**src/rtl/char_stim_pkg.sv**
```systemverilog
// Shared types for the character stimulus generator: FSM state and serve mode.
package char_stim_pkg;

  typedef enum logic {
    ST_IDLE = 1'b0,
    ST_HOLD = 1'b1
  } state_t;

  typedef enum logic {
    MODE_RR    = 1'b0,
    MODE_FIXED = 1'b1
  } mode_t;

endpackage

```
**src/rtl/char_stim_gen_if.sv**
```systemverilog
// Request/preset/output bus of char_stim_gen; master drives requests, slave emits values.
// Handshake: a request is taken when req & req_ready; a beat is consumed when out_valid & out_ready.
interface char_stim_gen_if #(
  parameter int WIDTH = 24,
  parameter int CW    = 1
);
  logic             req;
  logic             req_ready;
  logic             mode;
  logic [CW-1:0]    sel_ch;
  logic             load_en;
  logic [CW-1:0]    load_ch;
  logic [WIDTH-1:0] load_val;
  logic [WIDTH-1:0] out_data;
  logic [CW-1:0]    out_ch;
  logic             out_valid;
  logic             out_wrap;
  logic             out_ready;

  modport master (
    output req, mode, sel_ch, load_en, load_ch, load_val, out_ready,
    input  req_ready, out_data, out_ch, out_valid, out_wrap
  );

  modport slave (
    input  req, mode, sel_ch, load_en, load_ch, load_val, out_ready,
    output req_ready, out_data, out_ch, out_valid, out_wrap
  );
endinterface

```
**src/rtl/char_stim_chan.sv**
```systemverilog
// One channel counter: windowed increment with wrap flag, preset has priority over increment.
module char_stim_chan #(
  parameter int               WIDTH    = 24,
  parameter logic [WIDTH-1:0] RST_VAL  = '0,
  parameter int               STEP     = 1,
  parameter int               LO_LIMIT = 32,
  parameter int               HI_LIMIT = 126
) (
  input  logic             clock,
  input  logic             reset,
  input  logic             i_inc,
  input  logic             i_load,
  input  logic [WIDTH-1:0] i_load_val,
  output logic [WIDTH-1:0] o_val,
  output logic             o_wrapped
);
  logic [WIDTH-1:0] r_val;
  logic             r_wrapped;
  logic [WIDTH:0]   w_sum;
  logic [WIDTH:0]   w_wrapped_sum;
  logic             w_wrap;

  assign w_sum         = {1'b0, r_val} + (WIDTH+1)'(STEP);
  assign w_wrap        = w_sum > (WIDTH+1)'(HI_LIMIT);
  assign w_wrapped_sum = (WIDTH+1)'(LO_LIMIT) + w_sum - (WIDTH+1)'(HI_LIMIT) - (WIDTH+1)'(1);

  // r_wrapped describes the value currently held, so it travels out with that value.
  always_ff @(posedge clock or negedge reset) begin
    if (!reset) begin
      r_val     <= RST_VAL;
      r_wrapped <= 1'b0;
    end else if (i_load) begin
      r_val     <= i_load_val;
      r_wrapped <= 1'b0;
    end else if (i_inc) begin
      r_val     <= w_wrap ? w_wrapped_sum[WIDTH-1:0] : w_sum[WIDTH-1:0];
      r_wrapped <= w_wrap;
    end
  end

  assign o_val     = r_val;
  assign o_wrapped = r_wrapped;
endmodule

```
**src/rtl/char_stim_gen.sv**
```systemverilog
// Multi-channel character stimulus generator with round-robin or fixed channel serving.
module char_stim_gen
  import char_stim_pkg::*;
#(
  parameter int WIDTH    = 24,
  parameter int NUM_CH   = 2,
  parameter int BASE     = 94,
  parameter int SPACING  = 3,
  parameter int STEP     = 1,
  parameter int LO_LIMIT = 32,
  parameter int HI_LIMIT = 126
) (
  input  logic           clock,
  input  logic           reset,
  char_stim_gen_if.slave bus,
  output state_t         o_state
);
  localparam int CW = (NUM_CH > 1) ? $clog2(NUM_CH) : 1;

  state_t           r_state;
  logic [CW-1:0]    r_rr;
  logic             r_out_valid;
  logic [WIDTH-1:0] r_out_data;
  logic [CW-1:0]    r_out_ch;
  logic             r_out_wrap;

  logic             w_fixed;
  logic [CW-1:0]    w_serve_ch;
  logic             w_ch_ok;
  logic             w_accept;
  logic [WIDTH-1:0] w_val [NUM_CH];
  logic             w_wrapped [NUM_CH];
  logic [WIDTH-1:0] w_sel_val;
  logic             w_sel_wrap;

  assign w_fixed        = mode_t'(bus.mode) == MODE_FIXED;
  assign w_serve_ch     = w_fixed ? bus.sel_ch : r_rr;
  assign w_ch_ok        = {1'b0, w_serve_ch} < (CW+1)'(NUM_CH);
  assign bus.req_ready  = (r_state == ST_IDLE) | bus.out_ready;
  assign w_accept       = bus.req & bus.req_ready & w_ch_ok;

  for (genvar i = 0; i < NUM_CH; i++) begin : g_ch
    localparam logic [WIDTH:0] RV = (WIDTH+1)'(BASE) + (WIDTH+1)'(i * SPACING);
    char_stim_chan #(
      .WIDTH    (WIDTH),
      .RST_VAL  (RV[WIDTH-1:0]),
      .STEP     (STEP),
      .LO_LIMIT (LO_LIMIT),
      .HI_LIMIT (HI_LIMIT)
    ) u_chan (
      .clock      (clock),
      .reset      (reset),
      .i_inc      (w_accept && (w_serve_ch == CW'(i))),
      .i_load     (bus.load_en && (bus.load_ch == CW'(i))),
      .i_load_val (bus.load_val),
      .o_val      (w_val[i]),
      .o_wrapped  (w_wrapped[i])
    );
  end

  // Decoded select keeps an out-of-range channel number from indexing past the array.
  always_comb begin
    w_sel_val  = '0;
    w_sel_wrap = 1'b0;
    for (int i = 0; i < NUM_CH; i++) begin
      if (w_serve_ch == CW'(i)) begin
        w_sel_val  = w_val[i];
        w_sel_wrap = w_wrapped[i];
      end
    end
  end

  always_ff @(posedge clock or negedge reset) begin
    if (!reset) begin
      r_state     <= ST_IDLE;
      r_rr        <= '0;
      r_out_valid <= 1'b0;
      r_out_data  <= '0;
      r_out_ch    <= '0;
      r_out_wrap  <= 1'b0;
    end else if (w_accept) begin
      r_state     <= ST_HOLD;
      r_out_valid <= 1'b1;
      r_out_data  <= w_sel_val;
      r_out_ch    <= w_serve_ch;
      r_out_wrap  <= w_sel_wrap;
      if (!w_fixed) r_rr <= (r_rr == CW'(NUM_CH - 1)) ? '0 : r_rr + 1'b1;
    end else if (bus.out_ready) begin
      r_state     <= ST_IDLE;
      r_out_valid <= 1'b0;
    end
  end

  assign bus.out_valid = r_out_valid;
  assign bus.out_data  = r_out_data;
  assign bus.out_ch    = r_out_ch;
  assign bus.out_wrap  = r_out_wrap;
  assign o_state       = r_state;
endmodule

```
**src/flat_wrapper.sv**
```systemverilog
// flat-port wrapper written by rule: the top's interface ports become plain ports
module char_stim_gen_flat import char_stim_pkg::*;
#(
  parameter int WIDTH    = 24,
  parameter int NUM_CH   = 2,
  parameter int BASE     = 94,
  parameter int SPACING  = 3,
  parameter int STEP     = 1,
  parameter int LO_LIMIT = 32,
  parameter int HI_LIMIT = 126
)
  (clock, reset, o_state, bus_req, bus_mode, bus_sel_ch, bus_load_en, bus_load_ch, bus_load_val, bus_out_ready, bus_req_ready, bus_out_data, bus_out_ch, bus_out_valid, bus_out_wrap);
  char_stim_gen_if #(.WIDTH(WIDTH), .CW((1))) bus_i ();
  input  logic clock;
  input  logic reset;
  output state_t o_state;
  input wire logic [$bits(bus_i.req)-1:0] bus_req;
  input wire logic [$bits(bus_i.mode)-1:0] bus_mode;
  input wire logic [$bits(bus_i.sel_ch)-1:0] bus_sel_ch;
  input wire logic [$bits(bus_i.load_en)-1:0] bus_load_en;
  input wire logic [$bits(bus_i.load_ch)-1:0] bus_load_ch;
  input wire logic [$bits(bus_i.load_val)-1:0] bus_load_val;
  input wire logic [$bits(bus_i.out_ready)-1:0] bus_out_ready;
  output wire logic [$bits(bus_i.req_ready)-1:0] bus_req_ready;
  output wire logic [$bits(bus_i.out_data)-1:0] bus_out_data;
  output wire logic [$bits(bus_i.out_ch)-1:0] bus_out_ch;
  output wire logic [$bits(bus_i.out_valid)-1:0] bus_out_valid;
  output wire logic [$bits(bus_i.out_wrap)-1:0] bus_out_wrap;
  assign bus_i.req = bus_req;
  assign bus_i.mode = bus_mode;
  assign bus_i.sel_ch = bus_sel_ch;
  assign bus_i.load_en = bus_load_en;
  assign bus_i.load_ch = bus_load_ch;
  assign bus_i.load_val = bus_load_val;
  assign bus_i.out_ready = bus_out_ready;
  assign bus_req_ready = bus_i.req_ready;
  assign bus_out_data = bus_i.out_data;
  assign bus_out_ch = bus_i.out_ch;
  assign bus_out_valid = bus_i.out_valid;
  assign bus_out_wrap = bus_i.out_wrap;
  char_stim_gen #(.WIDTH(WIDTH), .NUM_CH(NUM_CH), .BASE(BASE), .SPACING(SPACING), .STEP(STEP), .LO_LIMIT(LO_LIMIT), .HI_LIMIT(HI_LIMIT)) u_core (.clock(clock), .reset(reset), .bus(bus_i), .o_state(o_state));
endmodule
```
**config.mk**
```make
export PLATFORM = ihp-sg13g2
export DESIGN_NAME = char_stim_gen_flat
export DESIGN_NICKNAME = d
export VERILOG_FILES = /design/src/rtl/char_stim_pkg.sv /design/src/rtl/char_stim_gen_if.sv /design/src/rtl/char_stim_chan.sv /design/src/rtl/char_stim_gen.sv /design/src/flat_wrapper.sv
export SDC_FILE = /design/constraint.sdc
export NUM_CORES = 1
export LEC_CHECK = 0
export CORE_ASPECT_RATIO = 0.8
export CORE_MARGIN = 20
export CORE_UTILIZATION = 55
export DETAILED_ROUTE_END_ITERATION = 16
export DONT_BUFFER_PORTS = 1
export GPL_TIMING_DRIVEN = 0
export HOLD_SLACK_MARGIN = 0.03
export PLACE_DENSITY = 0.73
export SLEW_MARGIN = 20
export SYNTH_ARGS = -nofsm -noshare
export SYNTH_HDL_FRONTEND = slang
export SYNTH_SLANG_ARGS = --single-unit
```
**constraint.sdc**
```tcl
create_clock -name clock -period 2.2 [get_ports clock]
set_input_delay 0.66 -clock clock [delete_from_list [all_inputs] [get_ports clock]]
set_output_delay 0.66 -clock clock [all_outputs]
set_load 0.02 [all_outputs]
```
### Word-level counts from Yosys, hierarchy flattened

Index checks and enable logic that the tools add are counted.

* bits in latches: 0
* memories kept: 0
* bits of input ports: 32
* output and inout port bits: 29
* bits in writable memories: 0
* bits in read-only memories: 0
* flip-flop bits (word level): 78

* multipliers: 0
* add/sub/neg operators: 9
* mux-type cells: 16
* shift operators: 0
* bitwise gates (word level): 6
* reductions and logical operators: 8
* equal/unequal tests: 0
* divide/modulo/power cells: 0
* magnitude comparators: 2

Operators with widths (count)
* $mux W24: 7
* $add A24 B1 Y25 const B: 2
* $gt A25 B7 Y1 const B: 2
* $add A6 B24 Y24 const A: 2
* $sub A24 B1 Y24 const B: 2
* $sub A24 B7 Y24 const B: 2
* $mux W1: 9
* $reduce_bool A2 Y1: 3
* $logic_and A1 B1 Y1: 4
* $not A1 Y1: 4
* $reduce_and A2 Y1: 1
* $add A1 B1 Y1 const B: 1
* $and A1 B1 Y1: 1
* $or A1 B1 Y1: 1

### Logic depth before layout (Yosys ltp)

Gate-level depths: netlist of run 1.

* depth after elaboration: 7
* gate-level depth with buffers: 9
* mapped depth without buffers: 7

### Hierarchy

Synthesis of run 1 repeated with hierarchy kept, for this count alone.

* cells, all modules: 581
* area, all modules: 8749.9 sq um

By module, submodules not included
* char_stim_gen: area each 3017.3 sq um, seq. area each 1371.7 sq um, instances 1, cells an instance 189
* char_stim_chan at u_core.g_ch[1].u_chan: area each 2882.6 sq um, seq. area each 1224.7 sq um, instances 1, cells an instance 196
* char_stim_chan at u_core.g_ch[0].u_chan: area each 2850.0 sq um, seq. area each 1224.7 sq um, instances 1, cells an instance 196

### Least setup slack after synthesis of run 1

OpenSTA, ideal clock, no wires.

* kind: input port to flip-flop
* start point: input port bus_mode
* end point: register u_core.g_ch[0].u_chan.r_val[11]
* required time: 2072 ps
* data arrival time: 1612 ps
* setup slack: 460 ps
* stages: 8
* path through: mux2_1 buf_2 or3_1 buf_1 a21oi_1 buf_2 a21oi_1 a22oi_1

* word-level cells in the longest chain between the ends: 4

Ends and longest elaborated chain
* start: declaration: RTL line flat_wrapper.sv:18 `input wire logic [$bits(bus_i.mode)-1:0] bus_mode;`
* $mux W1: RTL line char_stim_gen.sv:37 `assign w_serve_ch = w_fixed ? bus.sel_ch : r_rr;`
* $not A1 Y1: RTL line char_stim_gen.sv:53 `.i_inc (w_accept && (w_serve_ch == CW'(i))),`
* $logic_and A1 B1 Y1: RTL line char_stim_gen.sv:53
* $reduce_bool A2 Y1 (no source line)
* end signal: assignment: RTL line char_stim_chan.sv:33 `r_val <= i_load_val;`
* end signal: assignment: RTL line char_stim_chan.sv:36 `r_val <= w_wrap ? w_wrapped_sum[WIDTH-1:0] : w_sum[WIDTH-1:0];`
* end: declaration: RTL line char_stim_chan.sv:17 `logic [WIDTH-1:0] r_val;`

Every way passes these cells.
A chain may end at the register's enable or synchronous reset.

### Worst setup path in the final report of run 1

* start point: input port bus_mode
* end point: register u_core.g_ch[1].u_chan.r_val[8]

* word-level cells in the longest chain between the ends: 3

Ends and longest elaborated chain (RTL line)
* $mux W1: char_stim_gen.sv:37
* $logic_and A1 B1 Y1: char_stim_gen.sv:53
* $reduce_bool A2 Y1 (no source line)
* end signal: assignment: char_stim_chan.sv:33
* end signal: assignment: char_stim_chan.sv:36
* end: declaration: char_stim_chan.sv:17

Every way passes these cells.

==> flow_summary.ini, run 1 <==
[synth]
synthTopCellsByCount = dfrbpq_1, a21oi_1, o21ai_1
synth_mux_area_frac = 0.0890
netlist_instances = 551
synthTopCellsByArea = dfrbpq_1, mux2_1, a21oi_1, o21ai_1, a22oi_1
synth_area_per_cell_um2 = 15.6
synth_top_area_frac = 0.445
ys_seq_area_frac = 0.445
synth_area_um2 = 8580
ys_ff_latch = 78
synth_ff_type = dfrbpq_1
synth_compound_area_frac = 0.169
synth-xor-area-share = 0.00846
synth_fp_nets = 583
synth-simple-area-share = 0.222
yosysTopAreaCell = dfrbpq_1
synth_cell_types = 34
synth_warnings = 1
yosysMostFrequentCell = dfrbpq_1
synth_comb_area_leader = simple AND/OR/NAND/NOR gates

[outcome]
status = finished with violations
violations = fanout limit

[clock_tree]
clock_sinks = 78
cts-root-buf = buf_8
insertion_delay_ps = 300
h-tree-depth = 4
postCtsSetupRepairBufs = 0
ctsHoldBuffers = 0
cts-buffers-inserted = 17
cts_resized = 0
cts_tree = done
path_clk_slew_ps = 30
clockBufferDepth = 2

[run]
drv_cap = 0

[cells_and_area]
utilization = 0.650
num-fill-cells = 734
design_area_um2 = 9570
antennaDiodeCount = 0
drive_above_1_share = 0.0616
layout.cells.non_filler = 601
syn2layout_area_growth_pct = 11.5
layout.nets = 633

[global_route]
grt_max_degree = 79
grt_use_total = 0.0965
grt_pass1_vias = 4335
globalRoute.totalOverflow = 0
antenna_found_initial = 0
grt_first_pass_wirelength_um = 29600

[pwr]
pwr-share-seq = 0.529
ir_drop_mv = 3.76
power.density_nw_per_um2 = 532
p_sw_w = 0.00124
leakagePower_nw = 385
switching_share = 0.244
p_comb_frac = 0.165
p_int_w = 0.00385
pwr-share-clk = 0.305

[placed_design]
hpwl_um = 15300
portBuffers = 0
placed_cells = 582
gp_congestion = 0.501
dpl-instance-area_um2 = 8810

[floorplan]
start_util = 0.583
row_count = 28
die_x_um = 180
die_h_um = 152
core_area_um2 = 14700
design.die.area_um2 = 27300
tapCellCount = 0
io_pins = 61

[route]
drtAntennaViolNets = 0
wl_per_cell_um = 33.0
postRouteWirelength_um = 19800
dr.pass1.iters = 4
drt_iter0_drc = 351
drc = 0
vias = 4454
viasPerCell = 7.41

[sta]
drv_fanout = 1
report.final.slew_viol_count = 0
hold_viol_final = 0
relSlewSlack = 0.865
finalClockSkew_ps = 11.2
max_freq_mhz = 469
tns_ps = 0
whs_ps = 291
setup_viol = 0
post-route-period-util = 0.970
period_needed_ps = 2130
worst_pin_slew_ps = 338
rsz0062_at_grt = no

[setup_path]
crit_fanout = 8
critPathKind = input port to flip-flop
start_kind = input port
cp_data_arrival_time_ps = 2290
reg2reg_depth = 10
critPathRequiredTime_ps = 2360
end_kind = flip-flop

[min_path]
hold_depth = 1
hp-class = flip-flop to flip-flop
-- worst paths after layout --
path	to	from	slack (ps)
max	u_core.g_ch[1].u_chan.o_val[8]$_DFFE_PN0P_	bus_mode	70
min	u_core.r_rr$_DFFE_PN0P_	u_core.r_rr$_DFFE_PN0P_	290
max reg2reg	u_core.g_ch[1].u_chan.o_val[8]$_DFFE_PN0P_	u_core.bus.out_valid$_DFFE_PN0P_	190
min reg2reg	u_core.r_rr$_DFFE_PN0P_	u_core.r_rr$_DFFE_PN0P_	290
max in group asynchronous	u_core.bus.out_data[14]$_DFFE_PN0P_	reset	1670
min in group asynchronous	u_core.g_ch[1].u_chan.o_val[0]$_DFFE_PN1P_	reset	470
-- logic make-up after synthesis --
logic type | Yosys count
xor+xnor | 5
compound gates | 147
flops | 78
buf+inv | 72
mux | 42
simple gates | 207
-- metal layers --
metal / GRT usage / wire, µm / vias to the layer above / part of all wire
Metal3: 0.177 / 9930 / 236 / 0.50
Metal1: - / - / 2130 / -
Metal5: 0 / 44 / - / 0.0022
Metal4: 0.00145 / 1160 / 8 / 0.059
Metal2: 0.210 / 8670 / 2080 / 0.44
-- registers in the layout (all words and copies together), names as in the netlist --
name,count
u_core.bus.out_data,24
u_core.bus.out_valid,1
u_core.bus.out_wrap,1
u_core.g_ch.u_chan.o_wrapped,2
u_core.g_ch.u_chan.o_val,48
u_core.r_rr,1
u_core.bus.out_ch,1
-- per-stage QoR --
stage	setup slack, ps	total power [W]
2_1_floorplan	460	0.00325
3_3_place_gp	143	0.00348
3_5_place_dp	-188	0.00354
4_1_cts	112	0.00511
5_1_grt	10.8	0.00528
6_report	67.0	0.00510
-- cell type report --
| cell class | count | area, µm² | share of cell area |
|---|---|---|---|
| timing repair buffer | 31 | 225 | 0.0235 |
| buffer | 47 | 434 | 0.0453 |
| multi-input combinational | 401 | 4190 | 0.438 |
| clock inverter | 2 | 10.9 | 0.00114 |
| sequential | 78 | 3820 | 0.399 |
| clock buffer | 17 | 749 | 0.0783 |
| inverter | 25 | 136 | 0.0142 |
-- power groups by stage --
stage	Combinational (W)	Sequential, W	Clock [W]
detailed placement	0.000819	0.00272	0
floorplan	0.000635	0.00262	0
CTS	0.000827	0.00271	0.00157
global placement	0.000766	0.00271	0
finish	0.000842	0.00270	0.00156
global route	0.000914	0.00274	0.00162
-- layout by cell type (no fill, tap or decap), types with 9 or more instances in the layout --
| cell type | netlist | routed |
|---|---|---|
| buf_16 | 1 | 17 |
| nand3b_1 | 9 | 9 |
| o21ai_1 | 45 | 45 |
| nand2b_1 | 14 | 14 |
| nand3_1 | 20 | 20 |
| nand4_1 | 10 | 10 |
| buf_1 | 35 | 66 |
| inv_1 | 25 | 27 |
| and2_1 | 12 | 12 |
| nand2_1 | 42 | 42 |
| or2_1 | 11 | 11 |
| a22oi_1 | 35 | 35 |
| nor3_1 | 17 | 17 |
| dfrbpq_1 | 78 | 78 |
| a21oi_1 | 56 | 56 |
| mux2_1 | 41 | 41 |
| nor2_1 | 34 | 34 |
| nor4_1 | 14 | 14 |
-- critical path: stages --
cell,delay [ps]
mux2_1,140
buf_2,90
buf_1,140
nand3_1,120
buf_1,160
buf_1,130
buf_1,210
buf_1,160
buf_1,230
o21ai_1,140
a22oi_1,110
(Power assumes the default switching activity.)
==> run 2, diff against run 1 <==
Settings changed: SYNTH_HIERARCHICAL set to 1.
==> run 2 against run 1 <==
- the flow still finishes with violations (fanout limit)
- synthesized cell count increased by 5.4%
- combinational power decreased by 3.3%
- worst hold slack got worse by 20 ps
- design area up 3.1%
- flip-flop and latch count did not move
- sequential share of layout area decreased by 1.2 points
- clock skew down 5.5 ps
- clock power about the same
- sequential power barely moved
- non-clock buffer count is 13 higher
- critical endpoint is now u_core/g_ch[1].u_chan/o_val[11]$_DFFE_PN0P_
==> flow_summary.ini, run 2 <==
[pwr]
finalPower_w = 0.00508
p_int_w = 0.00381
pwr-share-seq = 0.532
switching_share = 0.249
leakagePower_nw = 412
power.density_nw_per_um2 = 514
p_comb_frac = 0.160
pwr-share-clk = 0.307
ir_drop_mv = 5.67
p_sw_w = 0.00126

[placed_design]
hpwl_um = 16200
place_ws_ps = -291
portBuffers = 0
gp_congestion = 0.532

[cells_and_area]
utilization = 0.640
antennaDiodeCount = 0
layout_common_cells = o21ai_1, dfrbpq_1, buf_1
drive_above_1_share = 0.0898
final_common_cell = o21ai_1
largest_reg_flops = 48
syn2layout_area_growth_pct = 12.8
layout.nets = 678

[global_route]
grt_first_pass_wirelength_um = 31800
grt_max_degree = 79
grt_pass1_vias = 4693
antenna_found_initial = 0
globalRoute.totalOverflow = 0
grt_use_total = 0.102

[route]
wl_metal3_um = 10000
dr.pass1.iters = 5
viasPerCell = 7.30
vias = 4717
wl_per_cell_um = 32.1
wl_metal4_um = 1180
drtAntennaViolNets = 0
wl_metal2_um = 9490
drc = 0
drt_iter0_drc = 369
postRouteWirelength_um = 20700

[setup_path]
rr_endpoint = u_core/g_ch[1].u_chan/o_val[11]$_DFFE_PN0P_
critPathRequiredTime_ps = 2360
start_kind = input port
cp_data_arrival_time_ps = 2260
timing.rr.start = u_core/g_ch[1].u_chan/o_val[10]$_DFFE_PN0P_
crit_fanout = 8
critPathKind = input port to flip-flop
end_kind = flip-flop
ff2ff_setup_slack_ps = 210
cp-endpoint = u_core/g_ch[1].u_chan/o_val[11]$_DFFE_PN0P_
crit_start = bus_mode
reg2reg_depth = 9

[floorplan]
tapCellCount = 0
start_util = 0.568
die_h_um = 153
row_count = 29
core_area_um2 = 15400
design.die.area_um2 = 27700
die_x_um = 181
io_pins = 61

[clock_tree]
clockBufferDepth = 2
cts-buffers-inserted = 17
ctsHoldBuffers = 0
h-tree-depth = 4
cts_tree = done
clock_sinks = 78
cts-root-buf = buf_8
path_clk_slew_ps = 30
insertion_delay_ps = 290

[synth]
ys_seq_area_frac = 0.437
synth_ff_type = dfrbpq_1
synth_top_area_frac = 0.437
yosysMostFrequentCell = o21ai_1
netlist_instances = 581
synth_fp_nets = 613
synth_cell_types = 39
synthTopCellsByArea = dfrbpq_1, o21ai_1, or4_1, nand4_1, nand3_1
yosysTopAreaCell = dfrbpq_1
synth-xor-area-share = 0.0199
synth_compound_area_frac = 0.163
synth_area_per_cell_um2 = 15.1
synth_area_um2 = 8750
synth_warnings = 6
synth-simple-area-share = 0.274
synthTopCellsByCount = o21ai_1, dfrbpq_1, inv_1
ys_ff_latch = 78
synth_comb_area_leader = simple AND/OR/NAND/NOR gates
synth_mux_area_frac = 0.0189

[sta]
post-route-period-util = 0.953
setup_viol = 0
finalClockSkew_ps = 5.60
relSlewSlack = 0.825
rsz0062_at_grt = no
worst_pin_slew_ps = 439
report.final.slew_viol_count = 0
max_freq_mhz = 477
hold_viol_final = 0
drv_fanout = 1
fin_ws_ps = 104
period_needed_ps = 2100

[min_path]
hold_depth = 1
hp-class = flip-flop to flip-flop

[outcome]
violations = fanout limit
status = finished with violations

[run]
drv_cap = 0
[run 2: layout make-up]
type / instances / area, µm²
Buffer: 45 / 495
Clock buffer: 17 / 749
Clock inverter: 2 / 10.9
Fill cell: 768 / 5550
Inverter: 49 / 274
Multi-Input combinational cell: 409 / 4170
Sequential cell: 78 / 3820
Timing Repair Buffer: 46 / 347
[run 2: power groups by stage]
stage / combinational (W) / clock (W) / sequential (W)
floorplan: 0.000583 / 0 / 0.00263
global placement: 0.000727 / 0 / 0.00271
detailed placement: 0.000786 / 0 / 0.00272
CTS: 0.000796 / 0.00157 / 0.00271
global route: 0.000892 / 0.00163 / 0.00274
finish: 0.000814 / 0.00156 / 0.00270
[run 2: kinds of logic (layout without fill, tap and decap cells)]
logic type	count (synthesis)	count (layout)
AND/OR/NAND/NOR	240	240
AO/OA/AOI/OAI	148	148
buffers and inverters	94	159
flip-flops	78	78
XOR/XNOR	12	12
multiplexers	9	9
[run 2: metrics by stage]
step / cells / TNS (ps) / cell area (µm²) / hold slack, ps
floorplan: 581 / 0 / 8750 / 256
global placement: 581 / 0 / 8750 / 266
detailed placement: 625 / -5500 / 9070 / 268
CTS: 644 / 0 / 9830 / 276
global route: 646 / 0 / 9870 / 293
finish: 646 / 0 / 9870 / 271
[run 2: how the worst min path moves through the flow]
stage | from | end | slack (ps)
3_5_place_dp | u_core/r_rr$_DFFE_PN0P_ | u_core/r_rr$_DFFE_PN0P_ | 270
3_3_place_gp | u_core/r_rr$_DFFE_PN0P_ | u_core/r_rr$_DFFE_PN0P_ | 270
2_1_floorplan | u_core/r_rr$_DFFE_PN0P_ | u_core/r_rr$_DFFE_PN0P_ | 260
5_1_grt | u_core/r_rr$_DFFE_PN0P_ | u_core/r_rr$_DFFE_PN0P_ | 290
6_report | u_core/r_rr$_DFFE_PN0P_ | u_core/r_rr$_DFFE_PN0P_ | 270
4_1_cts | u_core/r_rr$_DFFE_PN0P_ | u_core/r_rr$_DFFE_PN0P_ | 280
[run 2: metal layers]
metal	global-route usage	share of wire	vias up
Metal1	-	-	2287
Metal2	0.241	0.46	2211
Metal3	0.172	0.48	212
Metal4	0.00212	0.057	7
Metal5	0	0.0021	-
[run 2: worst max-delay path, cell delays in order]
cell     delay, ps
mux2_1         140
buf_8          100
buf_4           90
buf_1          150
nor2b_1        130
buf_1          100
buf_2          140
inv_1           80
buf_2          140
nor2_2         120
buf_2          160
a22oi_1        130
o21ai_1        110
[run 2: repair_timing]
| action | CTS | global route |
|---|---|---|
| resized for setup | 1 | 4 |
| setup buffers | 0 | 2 |
| gates cloned | 0 | 0 |
| pin swaps | 0 | 1 |
| endpoints found under the setup margin | 2 | 20 |
==> run 3, diff against run 2 <==
Settings changed: ABC_AREA set to 1, PLACE_DENSITY 0.73 to 0.72.
==> run 3 against run 2 <==
- the run ends with fanout limit, setup timing unresolved
- count of clock-buffer cells in the layout increased by 13
- sequential share of layout area decreased by 7.2 points
- non-clock buffer count up 64
- critical path depth grew 5
- worst hold slack better by 22 ps
- worst setup slack got worse by 230 ps
- design area is 24% higher
- power grew 35%
- global-route usage increased by 0.42 points
- clock power is 7% higher
- routed wire length up 22%
==> flow_summary.ini, run 3 <==
[outcome]
status = finished with violations
violations = fanout limit, setup timing

[cells_and_area]
utilization = 0.697
largest_reg_flops = 48
syn2layout_area_growth_pct = 23.4
drive_above_1_share = 0.259
layout.cells.non_filler = 889
antennaDiodeCount = 0
layout_common_cells = nand2_1, buf_1, nand2_2
final_common_cell = nand2_1
layout.nets = 908

[pwr]
finalPower_w = 0.00685
pwr-share-seq = 0.455
switching_share = 0.321
power.density_nw_per_um2 = 562
ir_drop_mv = 11.5
p_sw_w = 0.00220
pwr-share-clk = 0.243
leakagePower_nw = 429
p_int_w = 0.00466
p_comb_frac = 0.302

[route]
viasPerCell = 6.60
postRouteWirelength_um = 25200
vias = 5866
drc = 0
drt_iter0_drc = 647
wl_metal4_um = 2260
dr.pass1.iters = 5
wl_per_cell_um = 28.4
drtAntennaViolNets = 0
wl_metal2_um = 11900
wl_metal3_um = 11000

[sta]
post-route-period-util = 1.06
period_needed_ps = 2330
max_freq_mhz = 429
drv_fanout = 1
setup_viol = 47
whs_ps = 293
report.final.slew_viol_count = 0
finalClockSkew_ps = 16.7
worst_pin_slew_ps = 295
relSlewSlack = 0.882
hold_viol_final = 0
fin_ws_ps = -129
rsz0062_at_grt = yes

[synth]
synth_area_um2 = 9890
yosysTopAreaCell = dfrbpq_1
synthTopCellsByArea = dfrbpq_1, nand2_1, nand2_2, nand3_1, xnor2_1
netlist_instances = 728
ys_ff_latch = 78
synth_ff_type = dfrbpq_1
synthTopCellsByCount = nand2_1, dfrbpq_1, nand2_2
ys_seq_area_frac = 0.387
synth_warnings = 6
synth_area_per_cell_um2 = 13.6
synth_cell_types = 32
yosysMostFrequentCell = nand2_1
synth_top_area_frac = 0.387
synth_fp_nets = 760

[global_route]
antenna_found_initial = 0
grt_pass1_vias = 5394
grt_first_pass_wirelength_um = 36900
globalRoute.totalOverflow = 0
grt_max_degree = 79
grt_use_total = 0.106

[clock_tree]
h-tree-depth = 4
clock_sinks = 78
clockBufferDepth = 2
cts_tree = done
path_clk_slew_ps = 30
insertion_delay_ps = 300
cts-buffers-inserted = 17
cts-root-buf = buf_8

[setup_path]
critPathRequiredTime_ps = 2360
ff2ff_setup_slack_ps = -130
start_kind = flip-flop
end_kind = flip-flop
max_stage_delay_ps = 210
critPathKind = flip-flop to flip-flop
cp_data_arrival_time_ps = 2490
critPathSlowestCell = dfrbpq_2
crit_chain = buf_8 -> nand2_2 -> nor2_2 -> nand4_1 -> nor3_2 -> nand4_1 -> buf_2 -> nor3_2 -> nand4_1 -> buf_2 -> xnor2_1 -> nor2_2 -> nand2_2 -> buf_8 -> o21ai_1 -> nand3_1 -> nand3_1 -> o21ai_1
crit_top_cell = nand4_1
crit_fanout = 6

[floorplan]
die_h_um = 160
row_count = 31
io_pins = 61
die_x_um = 190
design.die.area_um2 = 30400
tapCellCount = 0
start_util = 0.565
core_area_um2 = 17500

[min_path]
hp-class = flip-flop to flip-flop

[placed_design]
gp_congestion = 0.498
portBuffers = 0
hpwl_um = 17400
placed_cells = 755

[run]
drv_cap = 0
==> run 3: critical path: cells and delay by family, from the launching register on <==
kind            cells  cell delay [ps]
simple gates       11             1260
compound gates      2              200
xor+xnor            1              110
buf+inv             4              430
flops               1              210
==> run 3: cells by family (layout without fill, tap and decap cells) <==
kind of cell,after synthesis,count (layout),share of synthesized area
AND/OR/NAND/NOR,399,399,0.359
AO/OA/AOI/OAI,111,111,0.110
buffers and inverters,91,252,0.0727
flip-flops,78,78,0.387
XOR/XNOR,49,49,0.0719
==> run 3: path summary, 6_finish.rpt <==
check                                                           start                                           to  depth (start not counted)
max in group asynchronous                                       reset   u_core/g_ch[1].u_chan/o_val[0]$_DFFE_PN1P_                          0
hold / removal                                u_core/r_rr$_DFFE_PN0P_                      u_core/r_rr$_DFFE_PN0P_                          1
setup / recovery           u_core/g_ch[0].u_chan/o_val[0]$_DFFE_PN0P_   u_core/g_ch[0].u_chan/o_val[1]$_DFFE_PN1P_                         18
setup reg to reg           u_core/g_ch[0].u_chan/o_val[0]$_DFFE_PN0P_   u_core/g_ch[0].u_chan/o_val[1]$_DFFE_PN1P_                         18
hold reg to reg                               u_core/r_rr$_DFFE_PN0P_                      u_core/r_rr$_DFFE_PN0P_                          1
min in group asynchronous                                       reset  u_core/g_ch[0].u_chan/o_val[20]$_DFFE_PN0P_                          0
==> run 3: area by class of cell <==
class                   instances  area [µm²]
repair buffers                130        1260
clock buffers                  30         844
flip-flops and latches         78        3840
clock inverters                 2        10.9
plain buffers                  25         308
fillers                       801        5290
inverters                      65         401
multi-input cells             559        5540
==> run 3: repair_timing <==
item | CTS | global route
setup buffers | 59 | 45
hold buffers | 0 | 0
pin swaps | 32 | 50
gates resized for setup | 37 | 62
endpoints found under the setup margin | 50 | 50
==> run 3: power by group through the flow <==
stage                     registers [W]  logic, W  clock network, W
after floorplan                 0.00300   0.00133                 0
after global placement          0.00311   0.00156                 0
after detailed placement        0.00314   0.00165                 0
after CTS                       0.00311   0.00179           0.00168
after global routing            0.00317   0.00226           0.00175
final                           0.00312   0.00207           0.00167
==> run 3: routing by layer <==
layer / track usage / part of all wire
Metal2: 0.263 / 0.47
Metal3: 0.166 / 0.44
Metal4: 0.00631 / 0.089
Metal5: 0 / 0.0031
==> run 3: stage by stage <==
step / setup WS [ps] / TNS [ps] / area, µm²
3_3_place_gp: -503 / -13130 / 9890
5_1_grt: -281 / -9020 / 12200
3_5_place_dp: -943 / -25420 / 10100
2_1_floorplan: -56.0 / -542 / 9890
4_1_cts: -38.2 / -312 / 11600
6_report: -129 / -2160 / 12200
